## config.mk

```make
export PLATFORM = ihp-sg13g2
export DESIGN_NAME = sm_alu_seq
export DESIGN_NICKNAME = d
export VERILOG_FILES = /design/src/rtl/sm_alu_seq.sv
export SDC_FILE = /design/constraint.sdc
export NUM_CORES = 1
export LEC_CHECK = 0
export BUFFER_PORTS_ARGS = -buffer_cell sg13g2_buf_1
export CORE_MARGIN = 25
export CORE_UTILIZATION = 30
export CTS_CLUSTER_DIAMETER = 60
export DETAILED_ROUTE_END_ITERATION = 7
export MAX_ROUTING_LAYER = Metal4
export PLACE_DENSITY = 0.45
export SYNTH_ARGS = -nofsm -noshare
export SYNTH_HDL_FRONTEND = slang
export SYNTH_SLANG_ARGS = --single-unit
```

## constraint.sdc

```tcl
create_clock -name clk -period 3.8 [get_ports clk]
set_input_delay 0.76 -clock clk [delete_from_list [all_inputs] [get_ports clk]]
set_output_delay 0.76 -clock clk [all_outputs]
set_load 0.005 [all_outputs]
```

## src/rtl/sm_alu_seq.sv

```systemverilog
// rtl/sm_alu_seq.sv - handshaked sign-magnitude ALU with iterative multiply and divide
// Optional restoring divider built when SM_ALU_DIV_EN is defined; otherwise opcode 00011 is illegal.
module sm_alu_seq #(
  parameter int WIDTH = 32,
  parameter int SHW   = $clog2(WIDTH)
) (
  input  logic             clk,
  input  logic             rst_n,
  input  logic             in_valid,
  output logic             in_ready,
  input  logic [WIDTH-1:0] A,
  input  logic [WIDTH-1:0] B,
  input  logic [4:0]       ALU_CONTROL,
  output logic             out_valid,
  input  logic             out_ready,
  output logic [WIDTH-1:0] Y,
  output logic [WIDTH-1:0] R,
  output logic             Z,
  output logic             V,
  output logic             N,
  output logic             C,
  output logic             err
);
  localparam int M = WIDTH - 1;

  localparam logic [4:0] OP_ADD  = 5'b00000, OP_SUB  = 5'b00001, OP_MUL  = 5'b00010;
  localparam logic [4:0] OP_AND  = 5'b01000, OP_OR   = 5'b01001, OP_XOR  = 5'b01010;
  localparam logic [4:0] OP_NOR  = 5'b01011, OP_NAND = 5'b01100, OP_XNOR = 5'b01101;
  localparam logic [4:0] OP_EQ   = 5'b10000, OP_LT   = 5'b10001, OP_GT   = 5'b10010;
  localparam logic [4:0] OP_LSL  = 5'b11000, OP_LSR  = 5'b11001, OP_ASR  = 5'b11010;
  localparam logic [4:0] OP_REV  = 5'b11011;
`ifdef SM_ALU_DIV_EN
  localparam logic [4:0] OP_DIV  = 5'b00011;
`endif

  typedef enum logic [1:0] {S_IDLE, S_EXEC, S_DONE} state_t;

  state_t           state_q, state_d;
  logic [2*M-1:0]   p_q, p_d;
  logic [M-1:0]     opnd_q, opnd_d;
  logic [SHW-1:0]   cnt_q, cnt_d;
  logic             sign_y_q, sign_y_d;
  logic [WIDTH-1:0] y_q, y_d, r_q, r_d;
  logic             z_q, z_d, v_q, v_d, n_q, n_d, c_q, c_d, err_q, err_d;
`ifdef SM_ALU_DIV_EN
  logic             div_q, div_d;
  logic             sign_a_q, sign_a_d;
  logic [M:0]       div_trial, div_diff;
`endif

  logic             op_mul, op_div;
  logic             sa, sb_eff, neg_a, neg_b, eq_r, lt_r, gt_r;
  logic [M-1:0]     ma, mb, add_mag;
  logic [M:0]       add_sum;
  logic             add_sign, add_carry;
  logic [SHW-1:0]   sh;
  logic             sh_big;
  logic [WIDTH:0]   lsl_ext, lsr_ext, asr_ext;
  logic [WIDTH-1:0] rev_a, sc_y;
  logic             sc_arith, sc_v, sc_c, sc_err, sc_z, sc_n;
  logic [M:0]       mul_sum;
  logic [2*M-1:0]   p_step;
  logic [M-1:0]     fin_mag;
  logic             fin_v;
  logic [WIDTH-1:0] fin_y, fin_r;

  assign op_mul = (ALU_CONTROL == OP_MUL);
`ifdef SM_ALU_DIV_EN
  assign op_div = (ALU_CONTROL == OP_DIV);
`else
  assign op_div = 1'b0;
`endif

  assign ma     = A[M-1:0];
  assign mb     = B[M-1:0];
  assign sa     = A[WIDTH-1];
  assign sb_eff = B[WIDTH-1] ^ (ALU_CONTROL == OP_SUB);

  always_comb begin
    add_sum   = '0;
    add_mag   = '0;
    add_sign  = 1'b0;
    add_carry = 1'b0;
    if (sa == sb_eff) begin
      add_sum   = {1'b0, ma} + {1'b0, mb};
      add_mag   = add_sum[M-1:0];
      add_carry = add_sum[M];
      add_sign  = sa;
    end else if (ma >= mb) begin
      add_mag  = ma - mb;
      add_sign = sa;
    end else begin
      add_mag  = mb - ma;
      add_sign = sb_eff;
    end
    if (add_mag == '0) add_sign = 1'b0;
  end

  // Zero magnitudes count as non-negative so -0 and +0 order equal.
  assign neg_a = sa & (|ma);
  assign neg_b = B[WIDTH-1] & (|mb);
  assign eq_r  = (ma == mb) && ((sa == B[WIDTH-1]) || (ma == '0));
  assign lt_r  = (neg_a != neg_b) ? neg_a : (neg_a ? (ma > mb) : (ma < mb));
  assign gt_r  = !eq_r && !lt_r;

  assign sh      = B[SHW-1:0];
  assign sh_big  = (|B[WIDTH-1:SHW]) || ({1'b0, sh} >= (SHW+1)'(WIDTH));
  assign lsl_ext = {1'b0, A} << sh;
  assign lsr_ext = {A, 1'b0} >> sh;
  assign asr_ext = $signed({A, 1'b0}) >>> sh;

  always_comb begin
    rev_a = '0;
    for (int i = 0; i < WIDTH; i++) rev_a[i] = A[WIDTH-1-i];
  end

  always_comb begin
    sc_y     = '0;
    sc_arith = 1'b0;
    sc_v     = 1'b0;
    sc_c     = 1'b0;
    sc_err   = 1'b0;
    case (ALU_CONTROL)
      OP_ADD, OP_SUB: begin
        sc_y     = {add_sign, add_mag};
        sc_v     = add_carry;
        sc_c     = add_carry;
        sc_arith = 1'b1;
      end
      OP_MUL: sc_arith = 1'b1;
`ifdef SM_ALU_DIV_EN
      OP_DIV: sc_arith = 1'b1;
`endif
      OP_AND:  sc_y = A & B;
      OP_OR:   sc_y = A | B;
      OP_XOR:  sc_y = A ^ B;
      OP_NOR:  sc_y = ~(A | B);
      OP_NAND: sc_y = ~(A & B);
      OP_XNOR: sc_y = ~(A ^ B);
      OP_EQ: begin
        sc_y     = eq_r ? WIDTH'(1) : '0;
        sc_arith = 1'b1;
      end
      OP_LT: begin
        sc_y     = lt_r ? WIDTH'(2) : '0;
        sc_arith = 1'b1;
      end
      OP_GT: begin
        sc_y     = gt_r ? WIDTH'(4) : '0;
        sc_arith = 1'b1;
      end
      OP_LSL: if (!sh_big) begin
        sc_y = lsl_ext[WIDTH-1:0];
        sc_c = lsl_ext[WIDTH];
      end
      OP_LSR: if (!sh_big) begin
        sc_y = lsr_ext[WIDTH:1];
        sc_c = lsr_ext[0];
      end
      OP_ASR: begin
        if (sh_big) begin
          sc_y = {WIDTH{A[WIDTH-1]}};
        end else begin
          sc_y = asr_ext[WIDTH:1];
          sc_c = asr_ext[0];
        end
      end
      OP_REV:  sc_y = rev_a;
      default: sc_err = 1'b1;
    endcase
    sc_z = !sc_err && (sc_arith ? (sc_y[M-1:0] == '0) : (sc_y == '0));
    sc_n = !sc_err && sc_y[WIDTH-1];
  end

  // p holds {accumulator, multiplier} for MUL and {remainder, dividend/quotient} for DIV.
  always_comb begin
    mul_sum = {1'b0, p_q[2*M-1:M]} + (p_q[0] ? {1'b0, opnd_q} : '0);
    p_step  = {mul_sum, p_q[M-1:1]};
`ifdef SM_ALU_DIV_EN
    div_trial = p_q[2*M-1:M-1];
    div_diff  = div_trial - {1'b0, opnd_q};
    if (div_q) begin
      if (div_diff[M]) p_step = {div_trial[M-1:0], p_q[M-2:0], 1'b0};
      else             p_step = {div_diff[M-1:0],  p_q[M-2:0], 1'b1};
    end
`endif
  end

  always_comb begin
    fin_mag = p_step[M-1:0];
    fin_v   = |p_step[2*M-1:M];
    fin_r   = '0;
`ifdef SM_ALU_DIV_EN
    if (div_q) begin
      fin_v = (opnd_q == '0);
      if (fin_v) fin_mag = '0;
      else       fin_r   = {sign_a_q & (|p_step[2*M-1:M]), p_step[2*M-1:M]};
    end
`endif
    fin_y = {sign_y_q & (|fin_mag), fin_mag};
  end

  always_comb begin
    state_d  = state_q;
    p_d      = p_q;
    opnd_d   = opnd_q;
    cnt_d    = cnt_q;
    sign_y_d = sign_y_q;
    y_d      = y_q;
    r_d      = r_q;
    z_d      = z_q;
    v_d      = v_q;
    n_d      = n_q;
    c_d      = c_q;
    err_d    = err_q;
`ifdef SM_ALU_DIV_EN
    div_d    = div_q;
    sign_a_d = sign_a_q;
`endif
    case (state_q)
      S_IDLE: if (in_valid) begin
        if (op_mul || op_div) begin
          state_d  = S_EXEC;
          cnt_d    = '0;
          opnd_d   = op_div ? mb : ma;
          p_d      = {{M{1'b0}}, op_div ? ma : mb};
          sign_y_d = A[WIDTH-1] ^ B[WIDTH-1];
`ifdef SM_ALU_DIV_EN
          div_d    = op_div;
          sign_a_d = A[WIDTH-1];
`endif
        end else begin
          state_d = S_DONE;
          y_d     = sc_y;
          r_d     = '0;
          z_d     = sc_z;
          v_d     = sc_v;
          n_d     = sc_n;
          c_d     = sc_c;
          err_d   = sc_err;
        end
      end
      S_EXEC: begin
        p_d   = p_step;
        cnt_d = cnt_q + SHW'(1);
        if (cnt_q == SHW'(M-1)) begin
          state_d = S_DONE;
          y_d     = fin_y;
          r_d     = fin_r;
          z_d     = (fin_mag == '0);
          v_d     = fin_v;
          n_d     = fin_y[WIDTH-1];
          c_d     = 1'b0;
          err_d   = 1'b0;
        end
      end
      S_DONE: if (out_ready) state_d = S_IDLE;
      default: state_d = S_IDLE;
    endcase
  end

  always_ff @(posedge clk or negedge rst_n) begin
    if (!rst_n) begin
      state_q  <= S_IDLE;
      p_q      <= '0;
      opnd_q   <= '0;
      cnt_q    <= '0;
      sign_y_q <= 1'b0;
      y_q      <= '0;
      r_q      <= '0;
      z_q      <= 1'b0;
      v_q      <= 1'b0;
      n_q      <= 1'b0;
      c_q      <= 1'b0;
      err_q    <= 1'b0;
`ifdef SM_ALU_DIV_EN
      div_q    <= 1'b0;
      sign_a_q <= 1'b0;
`endif
    end else begin
      state_q  <= state_d;
      p_q      <= p_d;
      opnd_q   <= opnd_d;
      cnt_q    <= cnt_d;
      sign_y_q <= sign_y_d;
      y_q      <= y_d;
      r_q      <= r_d;
      z_q      <= z_d;
      v_q      <= v_d;
      n_q      <= n_d;
      c_q      <= c_d;
      err_q    <= err_d;
`ifdef SM_ALU_DIV_EN
      div_q    <= div_d;
      sign_a_q <= sign_a_d;
`endif
    end
  end

  assign in_ready  = (state_q == S_IDLE);
  assign out_valid = (state_q == S_DONE);
  assign Y   = y_q;
  assign R   = r_q;
  assign Z   = z_q;
  assign V   = v_q;
  assign N   = n_q;
  assign C   = c_q;
  assign err = err_q;

endmodule

```

==> results of run 1 <==
[path summary, 6_finish.rpt]
check,start,end,slack [ps],cells past startpoint
min reg2reg,Y[5]$_DFFE_PN0P_,Y[5]$_DFFE_PN0P_,280,2
min,Y[5]$_DFFE_PN0P_,Y[5]$_DFFE_PN0P_,280,2
max in group asynchronous,rst_n,opnd_q[20]$_DFFE_PN0P_,2220,4
max reg2reg,p_q[38]$_DFFE_PN0P_,V$_DFFE_PN0P_,330,20
min in group asynchronous,rst_n,cnt_q[4]$_DFFE_PN0P_,780,1
max,B[17],Z$_DFFE_PN0P_,-30,20
[sequential cells by signal (all words and copies together), names as in the netlist]
| signal | count |
|---|---|
| p_q | 62 |
| Y | 32 |
| opnd_q | 31 |
| cnt_q | 5 |
| state_q | 2 |
| C | 1 |
| V | 1 |
| Z | 1 |
| err | 1 |
| sign_y_q | 1 |
[critical path, cell delays in order]
cell and delay [ps]:
sg13g2_buf_1 80, sg13g2_buf_1 100, sg13g2_xnor2_1 100, sg13g2_nand4_1 210, sg13g2_nor3_2 210, sg13g2_inv_1 60
sg13g2_a21oi_1 170, sg13g2_or4_1 190, sg13g2_a221oi_1 140, sg13g2_or3_1 210, sg13g2_buf_4 110, sg13g2_or3_1 150
sg13g2_a22oi_1 100, sg13g2_xnor2_1 180, sg13g2_buf_1 110, sg13g2_a221oi_1 370, sg13g2_nand4_1 300, sg13g2_or3_1 210
sg13g2_nor4_2 140, sg13g2_a21o_1 130
[through the flow]
stage,instance area (um^2),std cells,hold WS (ps)
floorplan,38100,3435,262
CTS,44600,4084,282
finish,44700,4097,278
global route,44700,4097,293
detailed placement,42300,4026,276
global placement,42300,4026,271
[routing by layer]
layer,vias to the layer above,global-route usage (%),wire (um)
Metal1,13200,-,-
Metal2,13000,27.7,69900
Metal3,1458,18.7,68000
Metal4,0,1.35,14300
Metal5,-,-,0
[cell type report]
class | instances | area (um^2)
flip-flops and latches | 137 | 6710
repair buffers | 1078 | 8240
clock inverters | 9 | 49.0
tie cells | 32 | 232
clock buffers | 49 | 2220
inverters | 117 | 655
fillers | 8696 | 79900
multi-input cells | 2675 | 26600
[where the power goes]
group          switching, uW  internal, uW  total [uW]
Sequential               324          2610        2940
Combinational           1760          1110        2870
Clock                    657          1870        2530
Total                   2740          5600        8340
[kinds of logic after synthesis]
kind of cell	after synthesis	share of synthesized area, %
XOR/XNOR	108	4.14
flip-flops	137	17.7
AND/OR/NAND/NOR	1461	33.1
AO/OA/AOI/OAI	962	25.6
buffers and inverters	591	12.1
other	1	0.0192
multiplexers	144	7.28
[synthesized netlist by cell type (all sizes together), types with 29 or more instances]
cell,count,area (um^2)
a21oi,273,2490
or2,61,553
xnor2,79,1150
inv,117,655
nor4,61,675
mux2,137,2490
dfrbpq,137,6710
nand2,407,2960
nor2b,44,406
nand4,64,697
nand2b,59,535
o21ai,416,3770
nor3,111,1020
a21o,75,953
buf,474,3920
and2,81,735
xor2,29,421
a221oi,90,1310
a22oi,108,1170
nor2,368,2670
nand3,109,989
[cells in the final DEF (no fill, tap or decap), drive strengths merged, types with 109 or more instances in the layout]
cell	synthesis	layout
buf	474	1127
o21ai	416	416
nand2	407	407
nor2	368	368
a21oi	273	273
dfrbpq	137	137
mux2	137	137
inv	117	126
nor3	111	111
nand3	109	109
[repair_timing]
item / 4_1_cts / 5_1_grt
setup endpoints to repair: 0 / 2
setup buffers: 0 / 13
gates resized for setup: 0 / 3
==> run_summary.xml, run 1 <==
<?xml version="1.0" encoding="UTF-8"?>
<metrics>
  <group name="min_path">
    <metric name="worst_hold_path_type" unit="">reg -&gt; reg</metric>
  </group>
  <group name="timing">
    <metric name="worst_pin_slew" unit="ps">632</metric>
    <metric name="worst_clock_skew" unit="ps">19.3</metric>
    <metric name="period_minus_slack" unit="ps">3830</metric>
    <metric name="fin_tns_setup" unit="ps">-33.9</metric>
    <metric name="finalHoldViolations" unit="">0</metric>
    <metric name="slew-limit-headroom" unit="%">74.8</metric>
    <metric name="setup_viol" unit="">1</metric>
    <metric name="post-route-worst-setup-slack" unit="ps">-33.9</metric>
    <metric name="number_of_slew_limit_violations_in_the_final_report" unit="">0</metric>
    <metric name="achievable-frequency" unit="MHz">261</metric>
    <metric name="drv_fanout" unit="">1</metric>
    <metric name="layout_worst_path_cycle_share" unit="%">101</metric>
    <metric name="grt_setup_unrepaired" unit="">no</metric>
  </group>
  <group name="grt">
    <metric name="pin_count_of_the_biggest_net_entering_global_routing" unit="">17</metric>
    <metric name="grt_antenna_before_repair" unit="">0</metric>
    <metric name="global_route.overflow_total" unit="">0</metric>
    <metric name="grt_first_pass_wirelength" unit="um">215000</metric>
    <metric name="global_route.usage.total" unit="%">16.1</metric>
    <metric name="first_global_vias" unit="">26600</metric>
  </group>
  <group name="job">
    <metric name="max_cap_viol" unit="">0</metric>
  </group>
  <group name="route">
    <metric name="viasPerCell" unit="">6.76</metric>
    <metric name="routedWlPerCell" unit="um">37.2</metric>
    <metric name="detailedRoute.firstPassIterationCount" unit="">6</metric>
    <metric name="vias" unit="">27700</metric>
    <metric name="drt_first_iter_violations" unit="">2456</metric>
    <metric name="totalWireLength" unit="um">152000</metric>
    <metric name="drc" unit="">0</metric>
    <metric name="final_antenna_net_count" unit="">0</metric>
  </group>
  <group name="synthesis">
    <metric name="yosysSeqAreaShare" unit="%">17.7</metric>
    <metric name="avgSynthCellArea" unit="um^2">11.1</metric>
    <metric name="netlist_area" unit="um^2">37800</metric>
    <metric name="yosys_warnings" unit="">1</metric>
    <metric name="synth_seq_cells" unit="">137</metric>
    <metric name="netlist_instances" unit="">3404</metric>
    <metric name="synthDistinctLibCells" unit="">41</metric>
    <metric name="synthFlopType" unit="">sg13g2_dfrbpq_1</metric>
  </group>
  <group name="floorplan">
    <metric name="io_pins" unit="">144</metric>
    <metric name="initial_core_util" unit="%">30.4</metric>
    <metric name="tap_cell_count" unit="">0</metric>
    <metric name="die_w" unit="um">405</metric>
    <metric name="floorplan.rows" unit="">93</metric>
    <metric name="die-area" unit="um^2">164000</metric>
    <metric name="fp.coreArea" unit="um^2">125000</metric>
    <metric name="chipHeight" unit="um">405</metric>
  </group>
  <group name="clocking">
    <metric name="level_count_of_the_clock_h_tree" unit="">5</metric>
    <metric name="tritoncts" unit="">built</metric>
    <metric name="tritoncts_num_sinks" unit="">137</metric>
    <metric name="clk_latency" unit="ps">310</metric>
    <metric name="ctsHoldBuffers" unit="">0</metric>
    <metric name="max-clock-path-buffers" unit="">3</metric>
    <metric name="cts.reportedPaths.clkPinSlew" unit="ps">20</metric>
    <metric name="cts_made_buffers" unit="">49</metric>
    <metric name="cts_root_buf" unit="">sg13g2_buf_16</metric>
  </group>
  <group name="setup_path">
    <metric name="start_kind" unit="">input pin</metric>
    <metric name="critPathRequiredTime" unit="ps">4000</metric>
    <metric name="endpoint_kind" unit="">register</metric>
    <metric name="worstPathMaxFanout" unit="">7</metric>
    <metric name="critPathArrivalTime" unit="ps">4030</metric>
    <metric name="setup.worst_path.class" unit="">in -&gt; reg</metric>
  </group>
  <group name="layout">
    <metric name="area_growth" unit="%">18.1</metric>
    <metric name="final_core_utilization" unit="%">35.9</metric>
    <metric name="drive_gt1_share" unit="%">4.42</metric>
    <metric name="antennaDiodeCount" unit="">0</metric>
    <metric name="final_nets" unit="">4163</metric>
  </group>
  <group name="run_status">
    <metric name="status" unit="">complete, but fails checks</metric>
    <metric name="failed_checks" unit="">max-fanout violations, negative setup slack</metric>
  </group>
  <group name="power_and_ir_drop">
    <metric name="max-vdd-ir-drop" unit="mV">10.8</metric>
    <metric name="total_power" unit="uW">8340</metric>
    <metric name="pwr_per_cell_area" unit="nW/um^2">187</metric>
    <metric name="static-leakage-power" unit="uW">5.11</metric>
  </group>
  <group name="place">
    <metric name="place.port_buffers" unit="">111</metric>
    <metric name="finalWeightedCongestion" unit="">0.802</metric>
    <metric name="post-dp-hpwl" unit="um">131000</metric>
    <metric name="post-place-ws" unit="ps">-258</metric>
  </group>
</metrics>
Note: power is estimated with default switching activity, not from simulation.
==> inputs of run 2 (changes only) <==
Settings changed: ABC_AREA from default to 1, PLACE_DENSITY 0.45 to 0.46.
==> run 2 against run 1 <==
Compared with the run above:
- the run ends with max-fanout violations unresolved
- die area down 8.0%
- count of clock-buffer cells in the layout unchanged
- sequential share of layout area increased by 2.2 points
- design area is 13% lower
- register-to-register slack improved by 240 ps
- non-clock buffer count shrank 423
- clock power about the same
- combinational power shrank 38%
- wire length shrank 14%
- synthesized cell count is 4.3% lower
- via count is 14% lower
- largest power group is now clock
==> run_summary.xml, run 2 <==
<?xml version="1.0" encoding="UTF-8"?>
<metrics>
  <group name="timing">
    <metric name="worst_pin_slew" unit="ps">445</metric>
    <metric name="period_minus_slack" unit="ps">3680</metric>
    <metric name="layout_worst_path_cycle_share" unit="%">97.0</metric>
    <metric name="setup_viol" unit="">0</metric>
    <metric name="number_of_slew_limit_violations_in_the_final_report" unit="">0</metric>
    <metric name="finalHoldWorstSlack" unit="ps">284</metric>
    <metric name="worst_clock_skew" unit="ps">38.2</metric>
    <metric name="achievable-frequency" unit="MHz">271</metric>
    <metric name="grt_setup_unrepaired" unit="">no</metric>
    <metric name="finalHoldViolations" unit="">0</metric>
    <metric name="slew-limit-headroom" unit="%">82.3</metric>
    <metric name="fin_tns_setup" unit="ps">0</metric>
    <metric name="drv_fanout" unit="">1</metric>
  </group>
  <group name="power_and_ir_drop">
    <metric name="total_power" unit="uW">6760</metric>
    <metric name="static-leakage-power" unit="uW">4.77</metric>
    <metric name="pwr_per_cell_area" unit="nW/um^2">174</metric>
    <metric name="max-vdd-ir-drop" unit="mV">2.61</metric>
  </group>
  <group name="setup_path">
    <metric name="critPathRequiredTime" unit="ps">3970</metric>
    <metric name="slowest_stage" unit="">sg13g2_nand3_1</metric>
    <metric name="worstReg2RegStart" unit="">p_q[0]$_DFFE_PN0P_</metric>
    <metric name="timing.reg2reg.setup_slack" unit="ps">570</metric>
    <metric name="start_kind" unit="">input pin</metric>
    <metric name="cell_repeated_most_along_the_worst_path" unit="">sg13g2_nor2_2</metric>
    <metric name="endpoint_kind" unit="">register</metric>
    <metric name="setup.worst_path.class" unit="">in -&gt; reg</metric>
    <metric name="startpoint" unit="">B[27]</metric>
    <metric name="worstPathMaxFanout" unit="">6</metric>
    <metric name="critPathMaxStageDelay" unit="ps">270</metric>
    <metric name="critPathArrivalTime" unit="ps">3860</metric>
  </group>
  <group name="layout">
    <metric name="finish.instance_area" unit="um^2">38900</metric>
    <metric name="area_growth" unit="%">13.1</metric>
    <metric name="antennaDiodeCount" unit="">0</metric>
    <metric name="largest_register_ff_count" unit="">62</metric>
    <metric name="final_nets" unit="">3823</metric>
    <metric name="layout_commonest_cell" unit="">sg13g2_nand2_1</metric>
    <metric name="mostFrequentLayoutCells" unit="">sg13g2_nand2_1, sg13g2_buf_1, sg13g2_inv_1</metric>
    <metric name="drive_gt1_share" unit="%">11.2</metric>
    <metric name="largest-register" unit="">p_q</metric>
  </group>
  <group name="clocking">
    <metric name="clk_latency" unit="ps">330</metric>
    <metric name="tritoncts" unit="">built</metric>
    <metric name="cts_root_buf" unit="">sg13g2_buf_16</metric>
    <metric name="ctsHoldBuffers" unit="">0</metric>
    <metric name="cts_made_buffers" unit="">49</metric>
    <metric name="tritoncts_num_sinks" unit="">137</metric>
    <metric name="max-clock-path-buffers" unit="">3</metric>
    <metric name="level_count_of_the_clock_h_tree" unit="">5</metric>
    <metric name="cts.reportedPaths.clkPinSlew" unit="ps">20</metric>
  </group>
  <group name="synthesis">
    <metric name="yosysSeqAreaShare" unit="%">19.5</metric>
    <metric name="synthMostInstantiatedCell" unit="">sg13g2_nand2_1</metric>
    <metric name="avgSynthCellArea" unit="um^2">10.6</metric>
    <metric name="yosys.area.top_type_share" unit="%">19.5</metric>
    <metric name="most_area_consuming_cells_after_synthesis" unit="">sg13g2_dfrbpq_1, sg13g2_nand2_1, sg13g2_o21ai_1, sg13g2_a21oi_1, sg13g2_nor2_1</metric>
    <metric name="yosys.area.top_type" unit="">sg13g2_dfrbpq_1</metric>
    <metric name="synth_seq_cells" unit="">137</metric>
    <metric name="yosys_warnings" unit="">1</metric>
    <metric name="netlist_instances" unit="">3259</metric>
    <metric name="netlist_area" unit="um^2">34400</metric>
    <metric name="synthDistinctLibCells" unit="">40</metric>
    <metric name="post_synth_most_frequent_cells" unit="">sg13g2_nand2_1, sg13g2_inv_1, sg13g2_o21ai_1</metric>
    <metric name="synthFlopType" unit="">sg13g2_dfrbpq_1</metric>
  </group>
  <group name="floorplan">
    <metric name="chipHeight" unit="um">389</metric>
    <metric name="io_pins" unit="">144</metric>
    <metric name="die_w" unit="um">389</metric>
    <metric name="floorplan.rows" unit="">89</metric>
    <metric name="fp.coreArea" unit="um^2">114000</metric>
    <metric name="die-area" unit="um^2">151000</metric>
    <metric name="tap_cell_count" unit="">0</metric>
    <metric name="initial_core_util" unit="%">30.3</metric>
  </group>
  <group name="route">
    <metric name="final_antenna_net_count" unit="">0</metric>
    <metric name="drc" unit="">0</metric>
    <metric name="totalWireLength" unit="um">131000</metric>
    <metric name="routedWlPerCell" unit="um">34.9</metric>
    <metric name="drt_first_iter_violations" unit="">1866</metric>
    <metric name="vias" unit="">23800</metric>
    <metric name="detailedRoute.firstPassIterationCount" unit="">5</metric>
    <metric name="viasPerCell" unit="">6.34</metric>
  </group>
  <group name="job">
    <metric name="max_cap_viol" unit="">0</metric>
  </group>
  <group name="grt">
    <metric name="first_global_vias" unit="">23300</metric>
    <metric name="global_route.usage.total" unit="%">15.3</metric>
    <metric name="global_route.overflow_total" unit="">0</metric>
    <metric name="pin_count_of_the_biggest_net_entering_global_routing" unit="">17</metric>
    <metric name="grt_first_pass_wirelength" unit="um">184000</metric>
    <metric name="grt_antenna_before_repair" unit="">1</metric>
  </group>
  <group name="place">
    <metric name="detailed_place.area" unit="um^2">36500</metric>
    <metric name="post-dp-hpwl" unit="um">115000</metric>
    <metric name="finalWeightedCongestion" unit="">0.748</metric>
    <metric name="place.port_buffers" unit="">111</metric>
  </group>
  <group name="min_path">
    <metric name="worst_hold_startpoint" unit="">Y[15]$_DFFE_PN0P_</metric>
    <metric name="worst_hold_path_type" unit="">reg -&gt; reg</metric>
  </group>
  <group name="run_status">
    <metric name="failed_checks" unit="">max-fanout violations</metric>
    <metric name="status" unit="">complete, but fails checks</metric>
  </group>
</metrics>
## run 2: cell count changes after synthesis, moves of 78 or more
cell            change
sg13g2_nand3_1     +78
sg13g2_nand2_1    +205
sg13g2_nand2_2    +126
sg13g2_mux2_1     -116
sg13g2_inv_1      +256
sg13g2_buf_1      -229
## run 2: routing by layer
metal   track usage, %  vias up  routed length, um  share of wire [%]
Metal2            25.7    11200              59700                 46
Metal3            18.8     1039              61700                 47
Metal4           0.615        0               9550                7.3
Metal5               -        -                  0                  0
Metal1               -    11600                  -                  -
## run 2: final timing paths
| path | endpoint | cells past startpoint |
|---|---|---|
| worst min register to register | Y[15]$_DFFE_PN0P_ | 2 |
| min in group asynchronous | opnd_q[18]$_DFFE_PN0P_ | 1 |
| worst min-delay path | Y[15]$_DFFE_PN0P_ | 2 |
| worst max register to register | V$_DFFE_PN0P_ | 33 |
| max in group asynchronous | Y[14]$_DFFE_PN0P_ | 4 |
| worst max-delay path | Z$_DFFE_PN0P_ | 31 |
## run 2: timing repair
action | in CTS | in global routing
setup buffers | 0 | 2
endpoints found under the setup margin | 1 | 1
pin swaps | 0 | 6
gates resized for setup | 1 | 16
hold endpoints to repair | 0 | 0
## run 2: cells by family after synthesis
family | synth area share, %
other | 0.0211
DFF | 19.5
muxes | 1.05
buffers and inverters | 17.0
and+or+nand+nor | 38.3
AOI/OAI and AO/OA | 22.4
xor gates and xnor gates | 1.77
## run 2: metrics by stage
step	utilization [%]	instances	setup slack, ps
final	34.2	3757	115
after floorplan	-	3290	620
after detailed placement	32.1	3697	-469
after global routing	34.2	3757	3.77
after CTS	34.2	3755	85.5
after global placement	32.1	3697	-500
## run 2: final cells by class
cell class	instances	area [um^2]
Clock inverter	9	49.0
Timing Repair Buffer	655	5060
Inverter	439	2730
Multi-Input combinational cell	2436	21900
Clock buffer	49	2220
Sequential cell	137	6710
Tie cell	32	232
Fill cell	8067	74800
## run 2: where the power goes
group	total, uW	switching, uW	internal (uW)
Combinational	1780	1190	590
Sequential	2460	113	2340
Clock	2520	641	1870
## run 2: worst max-delay path: cells and delay by family
kind,cells,cell delay (ps)
AO/OA/AOI/OAI,4,360
buffers and inverters,4,380
AND/OR/NAND/NOR,23,2350
==> inputs of run 3 (changes only) <==
Settings changed: PLACE_DENSITY 0.46 to default.
==> run 3 against run 2 <==
Compared with the run above:
- the flow still finishes with violations (max-fanout violations)
- sequential power barely moved
- non-clock buffer count down 66
- clock power about the same
- design area shrank 1.3%
- register-to-register slack gained 120 ps
- clock skew fell by 18 ps
- via count increased by 2.8%
- cell count shrank 1.7%
- sequential share of layout area is 0.23 points higher
- first-iteration DRC count rose by 37%
- critical endpoint unchanged
==> run_summary.xml, run 3 (synthesis gave the netlist of run 2 again) <==
<?xml version="1.0" encoding="UTF-8"?>
<metrics>
  <group name="run_status">
    <metric name="status" unit="">complete, but fails checks</metric>
    <metric name="failed_checks" unit="">max-fanout violations</metric>
  </group>
  <group name="timing">
    <metric name="fin_tns_setup" unit="ps">0</metric>
    <metric name="number_of_slew_limit_violations_in_the_final_report" unit="">0</metric>
    <metric name="slew-limit-headroom" unit="%">79.8</metric>
    <metric name="layout_worst_path_cycle_share" unit="%">98.0</metric>
    <metric name="post-route-worst-setup-slack" unit="ps">74.9</metric>
    <metric name="achievable-frequency" unit="MHz">268</metric>
    <metric name="drv_fanout" unit="">1</metric>
    <metric name="grt_setup_unrepaired" unit="">no</metric>
    <metric name="worst_pin_slew" unit="ps">506</metric>
    <metric name="finalHoldWorstSlack" unit="ps">287</metric>
    <metric name="setup_viol" unit="">0</metric>
    <metric name="worst_clock_skew" unit="ps">20.7</metric>
    <metric name="finalHoldViolations" unit="">0</metric>
    <metric name="period_minus_slack" unit="ps">3730</metric>
  </group>
  <group name="floorplan">
    <metric name="chipHeight" unit="um">389</metric>
    <metric name="io_pins" unit="">144</metric>
    <metric name="die_w" unit="um">389</metric>
    <metric name="die-area" unit="um^2">151000</metric>
    <metric name="fp.coreArea" unit="um^2">114000</metric>
    <metric name="tap_cell_count" unit="">0</metric>
    <metric name="initial_core_util" unit="%">30.3</metric>
    <metric name="floorplan.rows" unit="">89</metric>
  </group>
  <group name="setup_path">
    <metric name="slowest_stage" unit="">sg13g2_nand4_1</metric>
    <metric name="worstPathMaxFanout" unit="">6</metric>
    <metric name="cell_repeated_most_along_the_worst_path" unit="">sg13g2_nand2_2</metric>
    <metric name="r2r_cells" unit="">33</metric>
    <metric name="setup.worst_path.class" unit="">in -&gt; reg</metric>
    <metric name="critPathRequiredTime" unit="ps">3980</metric>
    <metric name="critPathMaxStageDelay" unit="ps">280</metric>
    <metric name="critPathArrivalTime" unit="ps">3900</metric>
    <metric name="timing.reg2reg.setup_slack" unit="ps">690</metric>
    <metric name="crit-reg2reg-capture" unit="">V$_DFFE_PN0P_</metric>
    <metric name="start_kind" unit="">input pin</metric>
    <metric name="endpoint_kind" unit="">register</metric>
    <metric name="worstReg2RegStart" unit="">p_q[0]$_DFFE_PN0P_</metric>
  </group>
  <group name="clocking">
    <metric name="cts.reportedPaths.clkPinSlew" unit="ps">20</metric>
    <metric name="clk_latency" unit="ps">310</metric>
    <metric name="cts_root_buf" unit="">sg13g2_buf_16</metric>
    <metric name="tritoncts" unit="">built</metric>
    <metric name="cts_made_buffers" unit="">49</metric>
    <metric name="max-clock-path-buffers" unit="">3</metric>
    <metric name="level_count_of_the_clock_h_tree" unit="">5</metric>
    <metric name="cts_post_setup_buffers_inserted" unit="">0</metric>
    <metric name="tritoncts_num_sinks" unit="">137</metric>
  </group>
  <group name="power_and_ir_drop">
    <metric name="pwr_per_cell_area" unit="nW/um^2">175</metric>
    <metric name="static-leakage-power" unit="uW">4.84</metric>
    <metric name="max-vdd-ir-drop" unit="mV">6.19</metric>
  </group>
  <group name="grt">
    <metric name="global_route.overflow_total" unit="">0</metric>
    <metric name="grt_antenna_before_repair" unit="">5</metric>
    <metric name="global_route.usage.total" unit="%">14.0</metric>
    <metric name="first_global_vias" unit="">22900</metric>
    <metric name="grt_first_pass_wirelength" unit="um">172000</metric>
    <metric name="pin_count_of_the_biggest_net_entering_global_routing" unit="">17</metric>
  </group>
  <group name="route">
    <metric name="viasPerCell" unit="">6.63</metric>
    <metric name="vias" unit="">24500</metric>
    <metric name="drc" unit="">0</metric>
    <metric name="routedWlPerCell" unit="um">32.6</metric>
    <metric name="final_antenna_net_count" unit="">0</metric>
    <metric name="detailedRoute.firstPassIterationCount" unit="">6</metric>
    <metric name="drt_first_iter_violations" unit="">2559</metric>
    <metric name="totalWireLength" unit="um">121000</metric>
  </group>
  <group name="layout">
    <metric name="largest_register_ff_count" unit="">62</metric>
    <metric name="area_of_the_multi_input_gates" unit="um^2">21900</metric>
    <metric name="sequential_cell_area" unit="um^2">6710</metric>
    <metric name="final_nets" unit="">3757</metric>
    <metric name="layout_commonest_cell" unit="">sg13g2_nand2_1</metric>
    <metric name="final.fill_count" unit="">7872</metric>
    <metric name="final_core_utilization" unit="%">33.8</metric>
    <metric name="largest-register" unit="">p_q</metric>
    <metric name="mostFrequentLayoutCells" unit="">sg13g2_nand2_1, sg13g2_buf_1, sg13g2_inv_1</metric>
    <metric name="drive_gt1_share" unit="%">11.0</metric>
    <metric name="area_growth" unit="%">11.6</metric>
  </group>
  <group name="place">
    <metric name="finalWeightedCongestion" unit="">0.852</metric>
    <metric name="post-place-ws" unit="ps">-259</metric>
    <metric name="post-dp-hpwl" unit="um">104000</metric>
    <metric name="place.port_buffers" unit="">111</metric>
  </group>
  <group name="min_path">
    <metric name="worst_hold_path_type" unit="">reg -&gt; reg</metric>
    <metric name="worst_hold_startpoint" unit="">p_q[29]$_DFFE_PN0P_</metric>
    <metric name="whs_path_depth" unit="">2</metric>
    <metric name="worstHoldEndpoint" unit="">p_q[29]$_DFFE_PN0P_</metric>
  </group>
  <group name="job">
    <metric name="max_cap_viol" unit="">0</metric>
  </group>
</metrics>
## run 3: changes by cell type in the layout (fill, tap and decap cells not counted), moves of 2 or more
cell and change:
sg13g2_inv_1 +2, sg13g2_buf_1 -57, sg13g2_inv_2 -2, sg13g2_nor2_2 -2, sg13g2_antennanp +3, sg13g2_buf_8 +2
sg13g2_buf_2 -12, sg13g2_buf_4 +2, sg13g2_nor2_1 +2
## run 3: where the power goes
group	switching, uW	total, uW	internal [uW]
Clock	650	2530	1870
Sequential	119	2460	2340
Combinational	1170	1730	564
## run 3: area by class of cell
cell class	count	share of cell area, %
Antenna cell	3	0.0425
Timing Repair Buffer	589	11.9
Multi-Input combinational cell	2436	57.0
Sequential cell	137	17.5
Tie cell	32	0.605
Clock buffer	49	5.79
Inverter	439	7.09
Clock inverter	9	0.128
## run 3: worst max-delay path by stage
stage | startpoint | end | slack [ps] | depth (start not counted)
2_1_floorplan | B[17] | Z$_DFFE_PN0P_ | 620 | 38
3_3_place_gp | B[28] | Z$_DFFE_PN0P_ | -280 | 32
3_5_place_dp | B[28] | Z$_DFFE_PN0P_ | -260 | 32
4_1_cts | B[28] | Z$_DFFE_PN0P_ | 100 | 32
5_1_grt | A[15] | Y[31]$_DFFE_PN0P_ | 3 | 38
6_report | B[11] | Z$_DFFE_PN0P_ | 70 | 31
## run 3: what timing repair did
item | 4_1_cts | 5_1_grt
endpoints found under the setup margin | 0 | 1
resized for setup | 0 | 5
hold buffers | 0 | 0
## run 3: worst max-delay path, delay by kind of cell
kind / cells / cell delay [ps]
AO/OA/AOI/OAI: 2 / 210
AND/OR/NAND/NOR: 23 / 2290
buffers and inverters: 6 / 610
## run 3: metal layers
layer   routed length (um)  up-vias  global-route usage, %
Metal3               59300     1639                   18.1
Metal5                   0        -                      -
Metal2               48900    11400                   22.3
Metal4               12400        0                  0.402
Metal1                   -    11500                      -
## run 3: metrics by stage
| step | std cells | power (uW) | cell area (um^2) |
|---|---|---|---|
| CTS | 3691 | 6690 | 38300 |
| detailed placement | 3633 | 4150 | 36100 |
| global placement | 3632 | 4140 | 36100 |
| global route | 3694 | 6980 | 38400 |
| finish | 3694 | 6720 | 38400 |
| floorplan | 3290 | 3620 | 34600 |
